`config.mk`:
```
export PLATFORM = asap7
export DESIGN_NAME = alarm_ringer
export DESIGN_NICKNAME = d
export VERILOG_FILES = /design/src/rtl/alarm_ringer.sv
export SDC_FILE = /design/constraint.sdc
export NUM_CORES = 1
export LEC_CHECK = 0
export BUFFER_PORTS_ARGS = -buffer_cell BUFx4_ASAP7_75t_R
export CAP_MARGIN = 30
export CORE_MARGIN = 1.2
export CORE_UTILIZATION = 65
export CORNER = TC
export CTS_BUF_LIST = BUFx2_ASAP7_75t_R BUFx4_ASAP7_75t_R BUFx8_ASAP7_75t_R
export DETAILED_ROUTE_END_ITERATION = 16
export HOLD_SLACK_MARGIN = 10.0
export PLACE_DENSITY = 0.87
export SETUP_SLACK_MARGIN = 40.0
export SYNTH_ARGS = -nofsm -noshare
export SYNTH_HDL_FRONTEND = slang
export SYNTH_SLANG_ARGS = --single-unit
```
`constraint.sdc`:
```
# times in ps, capacitances in fF
create_clock -name clk -period 1258 [get_ports clk]
set_clock_uncertainty 10 [all_clocks]
set_input_delay 0 -clock clk [delete_from_list [all_inputs] [get_ports clk]]
set_output_delay 0 -clock clk [all_outputs]
set_load 2 [all_outputs]
```
`src/rtl/alarm_ringer.sv`:
```
// Alarm buzzer controller: turns the comparator's match level into one ring event
// with a gated beep, snooze with a repeat limit, a stop key and auto-timeout.
module alarm_ringer #(
  parameter int unsigned CLK_DIV    = 50_000_000,
  parameter int unsigned TONE_DIV   = 12_500,
  parameter int unsigned RING_SEC   = 60,
  parameter int unsigned SNOOZE_SEC = 300,
  parameter int unsigned MAX_SNOOZE = 3
) (
  input  logic clk,
  input  logic rst_n,
  input  logic alarm_en,
  input  logic linerow,
  input  logic key_stop_n,
  input  logic key_snooze_n,
  output logic beep,
  output logic ringing,
  output logic snoozing
);

  localparam int unsigned SEC_MAX = (RING_SEC > SNOOZE_SEC) ? RING_SEC : SNOOZE_SEC;
  localparam int unsigned PW = $clog2(CLK_DIV);
  localparam int unsigned SW = $clog2(SEC_MAX + 1);
  localparam int unsigned TW = $clog2(TONE_DIV + 1);
  localparam int unsigned CW = $clog2(MAX_SNOOZE + 2);

  localparam logic [PW-1:0] PRESC_LAST  = PW'(CLK_DIV - 1);
  localparam logic [PW-1:0] BEEP_HALF   = PW'(CLK_DIV / 2);
  localparam logic [SW-1:0] RING_LAST   = SW'(RING_SEC - 1);
  localparam logic [SW-1:0] SNOOZE_LAST = SW'(SNOOZE_SEC - 1);
  localparam logic [TW-1:0] TONE_LAST   = TW'(TONE_DIV - 1);
  localparam logic [CW-1:0] SNZ_LIMIT   = CW'(MAX_SNOOZE);

  typedef enum logic [1:0] {S_IDLE, S_RING, S_SNOOZE, S_DONE} state_t;

  state_t          r_state, w_nxt;
  logic [PW-1:0]   r_presc, w_presc_nxt;
  logic [SW-1:0]   r_sec, w_sec_nxt;
  logic [TW-1:0]   r_tone_cnt, w_tone_cnt_nxt;
  logic            r_tone, w_tone_nxt;
  logic [CW-1:0]   r_snz_cnt, w_snz_cnt_nxt;
  logic            r_linerow_d;
  logic            r_stop_s1, r_stop_s2, r_stop_prev;
  logic            r_snz_s1, r_snz_s2, r_snz_prev;
  logic            r_beep, r_ringing, r_snoozing;
  logic            w_hit, w_stop, w_snz, w_tick, w_ring_to, w_snz_to, w_enter, w_beep_nxt;

  always_comb begin
    w_hit     = linerow & ~r_linerow_d;
    w_stop    = r_stop_prev & ~r_stop_s2;
    w_snz     = r_snz_prev & ~r_snz_s2;
    w_tick    = (r_presc == PRESC_LAST);
    w_ring_to = w_tick && (r_sec == RING_LAST);
    w_snz_to  = w_tick && (r_sec == SNOOZE_LAST);

    w_nxt         = r_state;
    w_snz_cnt_nxt = r_snz_cnt;
    case (r_state)
      S_IDLE: begin
        if (w_hit) begin
          w_nxt         = S_RING;
          w_snz_cnt_nxt = '0;
        end
      end
      S_RING: begin
        if (w_stop) begin
          w_nxt = S_DONE;
        end else if (w_snz && (r_snz_cnt < SNZ_LIMIT)) begin
          w_nxt         = S_SNOOZE;
          w_snz_cnt_nxt = r_snz_cnt + 1'b1;
        end else if (w_ring_to) begin
          w_nxt = S_DONE;
        end
      end
      S_SNOOZE: begin
        if (w_stop)        w_nxt = S_DONE;
        else if (w_snz_to) w_nxt = S_RING;
      end
      S_DONE: begin
        if (!linerow) w_nxt = S_IDLE;
      end
      default: w_nxt = S_IDLE;
    endcase
    if (!alarm_en) w_nxt = S_IDLE;

    // Timebase restarts on every state change so each phase has an exact length.
    w_enter = (w_nxt != r_state);
    if (w_enter) begin
      w_presc_nxt = '0;
      w_sec_nxt   = '0;
    end else if (w_tick) begin
      w_presc_nxt = '0;
      w_sec_nxt   = ((r_state == S_RING) || (r_state == S_SNOOZE)) ? r_sec + 1'b1 : r_sec;
    end else begin
      w_presc_nxt = r_presc + 1'b1;
      w_sec_nxt   = r_sec;
    end

    if ((r_state == S_RING) && (w_nxt == S_RING)) begin
      if (r_tone_cnt == TONE_LAST) begin
        w_tone_cnt_nxt = '0;
        w_tone_nxt     = ~r_tone;
      end else begin
        w_tone_cnt_nxt = r_tone_cnt + 1'b1;
        w_tone_nxt     = r_tone;
      end
    end else begin
      w_tone_cnt_nxt = '0;
      w_tone_nxt     = 1'b0;
    end

    // Beep is registered from next-state values, equal to RING & tone & first half-second.
    w_beep_nxt = (w_nxt == S_RING) && w_tone_nxt && (w_presc_nxt < BEEP_HALF);
  end

  always_ff @(posedge clk or negedge rst_n) begin
    if (!rst_n) begin
      r_state     <= S_IDLE;
      r_presc     <= '0;
      r_sec       <= '0;
      r_tone_cnt  <= '0;
      r_tone      <= 1'b0;
      r_snz_cnt   <= '0;
      r_linerow_d <= 1'b1;
      r_stop_s1   <= 1'b1;
      r_stop_s2   <= 1'b1;
      r_stop_prev <= 1'b1;
      r_snz_s1    <= 1'b1;
      r_snz_s2    <= 1'b1;
      r_snz_prev  <= 1'b1;
      r_beep      <= 1'b0;
      r_ringing   <= 1'b0;
      r_snoozing  <= 1'b0;
    end else begin
      r_state     <= w_nxt;
      r_presc     <= w_presc_nxt;
      r_sec       <= w_sec_nxt;
      r_tone_cnt  <= w_tone_cnt_nxt;
      r_tone      <= w_tone_nxt;
      r_snz_cnt   <= w_snz_cnt_nxt;
      r_linerow_d <= linerow;
      r_stop_s1   <= key_stop_n;
      r_stop_s2   <= r_stop_s1;
      r_stop_prev <= r_stop_s2;
      r_snz_s1    <= key_snooze_n;
      r_snz_s2    <= r_snz_s1;
      r_snz_prev  <= r_snz_s2;
      r_beep      <= w_beep_nxt;
      r_ringing   <= (w_nxt == S_RING);
      r_snoozing  <= (w_nxt == S_SNOOZE);
    end
  end

  assign beep     = r_beep;
  assign ringing  = r_ringing;
  assign snoozing = r_snoozing;

endmodule

```
==> impl_metrics.yaml, run 1 <==
worst_setup_path:
  crit_fanout: 8
  worstSetupEndpointType: "flip-flop"
  critPathRequiredTime_ps: 1296
  rrSetupSlack_ps: 795
  cp.arrival_ps: 501
  start_kind: "flip-flop"
  crit_type: "reg2reg"
outcome:
  outcome: "complete, no violations"
power:
  power_switching_mw: 0.0375
  power_frac_seq_pct: 44.4
  ir_drop_v: 0.000499
  swShare_pct: 38.1
  clkPwrFrac_pct: 35.9
  internal_power_mw: 0.0609
  comb_power_share_pct: 19.7
  p_leak_nw: 40.2
  power-per-cell-area_nw_per_um2: 1680
cells_and_area:
  drive_gt1_share_pct: 27.6
  fin_nets: 443
  nFillCells: 353
  diodes: 0
  seq_area_sq_um: 24.6
  instances_no_fill: 506
  multiInputGateArea_sq_um: 23.8
  area_delta_synth_final_pct: 16.1
floorplanning:
  fp.coreArea_sq_um: 75.6
  start_util_pct: 66.9
  die_x_um: 11.2
  die_y_um: 11.2
  dieArea_sq_um: 126
  placementRows: 32
  ios: 9
synth:
  ys_seq_area_share_pct: 48.7
  netlist_area_sq_um: 50.6
  synthXorXnorAreaFrac_pct: 5.42
  synth-simple-area-share_pct: 30.8
  ys_warn_count: 1
  synth-compound-area-share_pct: 10.9
  ys_types: 31
  synth.avg_cell_area_sq_um: 0.150
  synth_fa_ha_area_share_pct: 0
  ys_ff_latch: 65
  synth_comb_area_leader: "simple AND/OR/NAND/NOR gates"
  synthCells: 337
detailed_routing:
  m3WireLength_um: 428
  ant_nets: 0
  routed_via_density: 6.45
  drt_wl_total_um: 805
  vias: 3266
  m2_length_um: 286
  wl_per_cell_um: 1.59
  first_iter_violations: 76
  m4_length_um: 67
  firstDrtPassIters: 4
  route.detailed.drc: 0
cts:
  clock_sinks: 65
  clk_pin_slew_ps: 36
  clk_path_buf_depth: 2
  clk_latency_ps: 65
  cts_tree: "built"
  root_buffer: "BUFx2"
  cts_hold_buf: 23
  cts_max_level: 3
  cts_setup_buffers: 0
  cts_buffers: 9
sta:
  report.final.slew_viol_count: 0
  fin_crit_ps: 463
  setup_viol: 0
  timing.final.crit_share_pct: 36.8
  tightestPinTransition_ps: 108
  hold_violations: 0
  rsz0062_at_grt: "no"
  max_freq_mhz: 2160
  finalSetupTns_ps: 0
  relSlewSlack_pct: 66.3
place:
  gp_congestion: 0.528
  dp.cells: 465
  io_buffers: 8
  dpl.hpwl_um: 564
grt:
  grt_pass1_wl_mm: 1.39
  overflow: 0
  grt_max_degree: 66
  grt_usage_pct: 8.42
  grt_pass1_vias: 3167
job:
  cap_violations: 0
min_path:
  holdCritPathClass: "in2async"
[critical path, cell delays in order, from the launching register on]
cell	delay, ps
DFFASRHQNx1	81
OR5x1	78
OR3x1	47
OR5x1	62
OR5x1	60
OR2x2	34
OR3x1	38
XNOR2x1	14
AND2x2	21
[power groups by stage]
| stage | sequential (mW) | clock (mW) | combinational, mW |
|---|---|---|---|
| after floorplan | 0.0441 | 0 | 0.0156 |
| after global placement | 0.0448 | 0 | 0.0177 |
| after detailed placement | 0.0450 | 0 | 0.0178 |
| after CTS | 0.0436 | 0.0356 | 0.0192 |
| after global routing | 0.0439 | 0.0376 | 0.0205 |
| final | 0.0436 | 0.0353 | 0.0194 |
[cell type report]
type,count,share of cell area [%]
sequential,65,42.0
tie,65,4.84
inverter,33,2.46
timing repair buffer,33,4.67
multi-input combinational,230,40.6
tap,64,3.18
clock inverter,6,0.869
clock buffer,10,1.42
[per-layer routing]
layer | vias to the layer above | GRT usage (%) | share of wire, %
M1 | 1295 | - | -
M2 | 1795 | 18.8 | 36
M3 | 158 | 17.5 | 53
M4 | 18 | 1.86 | 8.3
M5 | 0 | 2.93 | 2.7
M6 | 0 | 0 | 0
M7 | - | 0 | 0
[cells in the mapped netlist]
master	number	area, sq um
AND2x2	25	2.19
AND3x1	45	3.94
AND4x1	8	0.816
AND5x1	4	0.467
AO21x1	4	0.350
AO22x1	1	0.131
AO31x2	3	0.700
AO32x1	1	0.117
AOI211x1	2	0.350
AOI21x1	4	0.467
BUFx2	7	0.510
BUFx3	1	0.0875
DFFASRHQNx1	65	24.6
INVx1	33	1.44
NAND2x1	25	2.19
NAND3x1	1	0.160
NOR2x1	12	1.05
NOR3x1	1	0.160
OA211x2	5	0.583
OA21x2	6	0.612
OA31x2	2	0.437
OAI21x1	14	1.63
OAI22x1	1	0.146
OR2x2	16	1.40
OR3x1	20	1.75
OR4x1	4	0.408
OR5x1	9	1.05
TIEHIx1	1	0.0437
XNOR2x1	1	0.175
XNOR2x2	9	1.44
XOR2x2	7	1.12
[per-stage QoR]
stage	hold WS, ps	cell area [sq um]	setup slack, ps	power (mW)	utilization, %
3_3_place_gp	2.51	55.4	810	0.0625	73.4
2_1_floorplan	-36.7	53.4	825	0.0597	-
4_1_cts	10.8	58.6	797	0.0985	77.5
6_report	12.3	58.7	795	0.0984	77.7
3_5_place_dp	2.60	55.4	803	0.0628	73.4
5_1_grt	10.3	58.7	783	0.102	77.7
[sequential cells by signal, summed over array words and instances (netlist names)]
signal	cells
r_state	2
r_stop_s2	1
r_snz_cnt	3
r_stop_s1	1
r_snz_s2	1
r_snz_s1	1
ringing	1
r_tone	1
r_snz_prev	1
r_linerow_d	1
snoozing	1
r_presc	26
r_tone_cnt	14
r_stop_prev	1
r_sec	9
beep	1
[kinds of logic (layout without fill, tap and decap cells)]
group	after synthesis	count (layout)
AO/OA/AOI/OAI	43	43
XOR/XNOR	17	17
buffers and inverters	41	82
flip-flops	65	65
other	1	65
AND/OR/NAND/NOR	170	170
[path summary, 6_finish.rpt]
path                                       endpoint                  from  cells past startpoint
min in group clk               r_state[1]$_DFF_PN0_              alarm_en                      6
setup / recovery               r_sec[8]$_DFFE_PN0P_  r_presc[0]$_DFF_PN0_                      8
setup reg to reg               r_sec[8]$_DFFE_PN0P_  r_presc[0]$_DFF_PN0_                      8
hold / removal             r_tone_cnt[12]$_DFF_PN0_                 rst_n                      6
max in group asynchronous     r_stop_prev$_DFF_PN1_                 rst_n                      6
hold reg to reg                  r_snz_s2$_DFF_PN1_    r_snz_s1$_DFF_PN1_                      1
[layout by cell type (no fill, tap or decap), types with 9 or more instances in the layout]
master,n
OAI21x1,14
OR3x1,20
AND3x1,45
BUFx2,33
TIEHIx1,65
NAND2x1,25
NOR2x1,12
INVx1,33
XNOR2x2,9
OR5x1,9
DFFASRHQNx1,65
OR2x2,16
AND2x2,25
No activity file was read; power rests on OpenSTA's default activity.
==> run 2: changes to the inputs <==
ABC_AREA = 1   (was default)
CORE_UTILIZATION = 64   (was 65)
PLACE_DENSITY = 0.85   (was 0.87)
clock period = 430 ps   (was 1258 ps; I/O delays follow)
==> impl_metrics.yaml, run 2 <==
outcome:
  outcome: "complete, no violations"
synth:
  synth.avg_cell_area_sq_um: 0.133
  ys_seq_area_share_pct: 43.8
  ys_ff_latch: 65
  synth_most_common_cell: "INVx1"
  synth_ff_type: "DFFASRHQNx1"
  ys_warn_count: 1
  synthTopCellsByCount: "INVx1, DFFASRHQNx1, NOR2x1"
  ys_types: 29
  synth_top_cell_area_share_pct: 43.8
  synth_area_leaders: "DFFASRHQNx1, NOR2x1, NAND2x1, AND3x1, INVx1"
  netlist_area_sq_um: 56.3
  synthCells: 423
  yosys.area.top_type: "DFFASRHQNx1"
  async_flop_share_pct: 100
floorplanning:
  start_util_pct: 66.0
  ios: 9
  fp.coreArea_sq_um: 85.3
  placementRows: 34
  die_x_um: 11.8
  dieArea_sq_um: 139
  die_y_um: 11.8
cells_and_area:
  reg_top3: "r_presc: 26 flops, r_tone_cnt: 14 flops, r_sec: 9 flops"
  largest-register: "r_presc"
  drive_gt1_share_pct: 30.7
  largest_reg_flops: 26
  diodes: 0
  fin_nets: 588
  nFillCells: 354
  area_delta_synth_final_pct: 25.2
  finalInstanceArea_sq_um: 70.4
  final_core_utilization_pct: 82.6
  final_cell_mix: "DFFASRHQNx1, TIEHIx1, INVx1"
worst_setup_path:
  r2r_start: "r_state[1]$_DFF_PN0_"
  crit_fanout: 7
  worstSetupEndpointType: "flip-flop"
  worstReg2RegEnd: "beep$_DFF_PN0_"
  crit_type: "reg2reg"
  cp.arrival_ps: 449
  ff2ff_path_depth: 17
  start_kind: "flip-flop"
  critPathRequiredTime_ps: 466
  rrSetupSlack_ps: 17
job:
  cap_violations: 0
sta:
  setup_viol: 0
  rsz0062_at_grt: "yes"
  timing.final.crit_share_pct: 96.1
  fin_crit_ps: 413
  hold_violations: 0
  max_freq_mhz: 2420
  relSlewSlack_pct: 62.8
  tightestPinTransition_ps: 119
  setup_ws_ps: 16.7
  report.final.slew_viol_count: 0
cts:
  root_buffer: "BUFx2"
  cts_max_level: 3
  clk_pin_slew_ps: 36
  clk_path_buf_depth: 2
  cts_buffers: 9
  clk_latency_ps: 65
  clock_sinks: 65
  cts_tree: "built"
detailed_routing:
  ant_nets: 0
  firstDrtPassIters: 4
  drt_wl_total_mm: 1.05
  route.detailed.drc: 0
  wl_per_cell_um: 1.60
  routed_via_density: 6.19
  vias: 4053
  first_iter_violations: 105
grt:
  grt_pass1_vias: 3852
  grt_max_degree: 66
  grt_pass1_wl_mm: 1.70
  overflow: 0
  grt_usage_pct: 9.41
power:
  ir_drop_v: 0.00247
  p_leak_nw: 55.7
  power-per-cell-area_nw_per_um2: 5120
place:
  dpl_cell_area_sq_um: 63.2
  place_ws_ps: -2.71
  dpl.hpwl_um: 699
  gp_congestion: 0.574
  io_buffers: 8
min_path:
  holdCritPathClass: "in2async"
==> run 2: power by group <==
part / internal (mW) / switching (mW)
registers: 0.121 / 0.00975
clock network: 0.0352 / 0.0651
logic: 0.0590 / 0.0701
total: 0.215 / 0.145
==> run 2: metrics by stage <==
step | setup TNS [ps] | cells | hold slack [ps] | power (mW)
floorplan | 0 | 487 | -36.7 | 0.205
global placement | 0 | 577 | 2.53 | 0.226
detailed placement | -2.71 | 577 | 2.57 | 0.227
CTS | 0 | 639 | 11.3 | 0.346
global route | -0.551 | 655 | 10.0 | 0.372
finish | 0 | 655 | 12.6 | 0.360
==> run 2: kinds of logic (layout without fill, tap and decap cells) <==
| kind of cell | after synthesis | after routing | synth area share, % |
|---|---|---|---|
| simple gates | 213 | 213 | 35.9 |
| flops | 65 | 65 | 43.8 |
| other cells | 1 | 65 | 0.0777 |
| compound gates | 49 | 49 | 9.40 |
| xor+xnor | 14 | 14 | 3.99 |
| buf+inv | 81 | 181 | 6.84 |
==> run 2: layout make-up <==
type	count	area, sq um	area share (%)
Inverter	77	3.63	5.15
Clock inverter	5	0.365	0.517
Timing Repair Buffer	88	7.89	11.2
Tap cell	68	1.98	2.82
Tie cell	65	2.84	4.04
Sequential cell	65	24.6	35.0
Multi-Input combinational cell	276	28.2	40.0
Clock buffer	11	0.904	1.28
==> run 2: routing by layer <==
metal / wire length [um] / GRT usage [%] / share of wire [%] / vias to the layer above
M6: 0 / 0 / 0 / 0
M4: 85 / 1.80 / 8.1 / 25
M5: 24 / 2.74 / 2.3 / 0
M2: 346 / 19.0 / 33 / 2216
M3: 592 / 21.9 / 56 / 233
M1: - / - / - / 1579
M7: 0 / 0 / 0 / -
==> run 2: what timing repair did <==
action / CTS / global route
gates cloned: 1 / 0
hold buffers: 24 / 0
setup buffers: 21 / 16
endpoints found under the hold margin: 74 / 0
setup endpoints to repair: 9 / 45
pin swaps: 14 / 15
==> run 2: worst max path at each step <==
stage	startpoint	endpoint	slack, ps	cells past startpoint
floorplan	r_state[1]$_DFF_PN0_	beep$_DFF_PN0_	11	17
global placement	r_presc[1]$_DFF_PN0_	beep$_DFF_PN0_	7	17
detailed placement	r_presc[1]$_DFF_PN0_	beep$_DFF_PN0_	-3	17
CTS	r_presc[2]$_DFF_PN0_	beep$_DFF_PN0_	18	15
global route	r_presc[2]$_DFF_PN0_	beep$_DFF_PN0_	-0.6	17
finish	r_state[1]$_DFF_PN0_	beep$_DFF_PN0_	17	17
==> run 2: worst max-delay path: stages, from the launching register on <==
cell and delay, ps:
DFFASRHQNx1 78, INVx4 17, NOR2x2 15, INVx4 13, NOR2x2 12, AOI21x1 18
AND3x2 34, INVx1 12, AOI21x1 14, OAI21x1 11, NAND2x1 18, AOI21x1 14
BUFx6f 23, NAND2x2 27, NOR2x2 26, NAND3x1 19, AOI21x1 16, NOR2x2 12
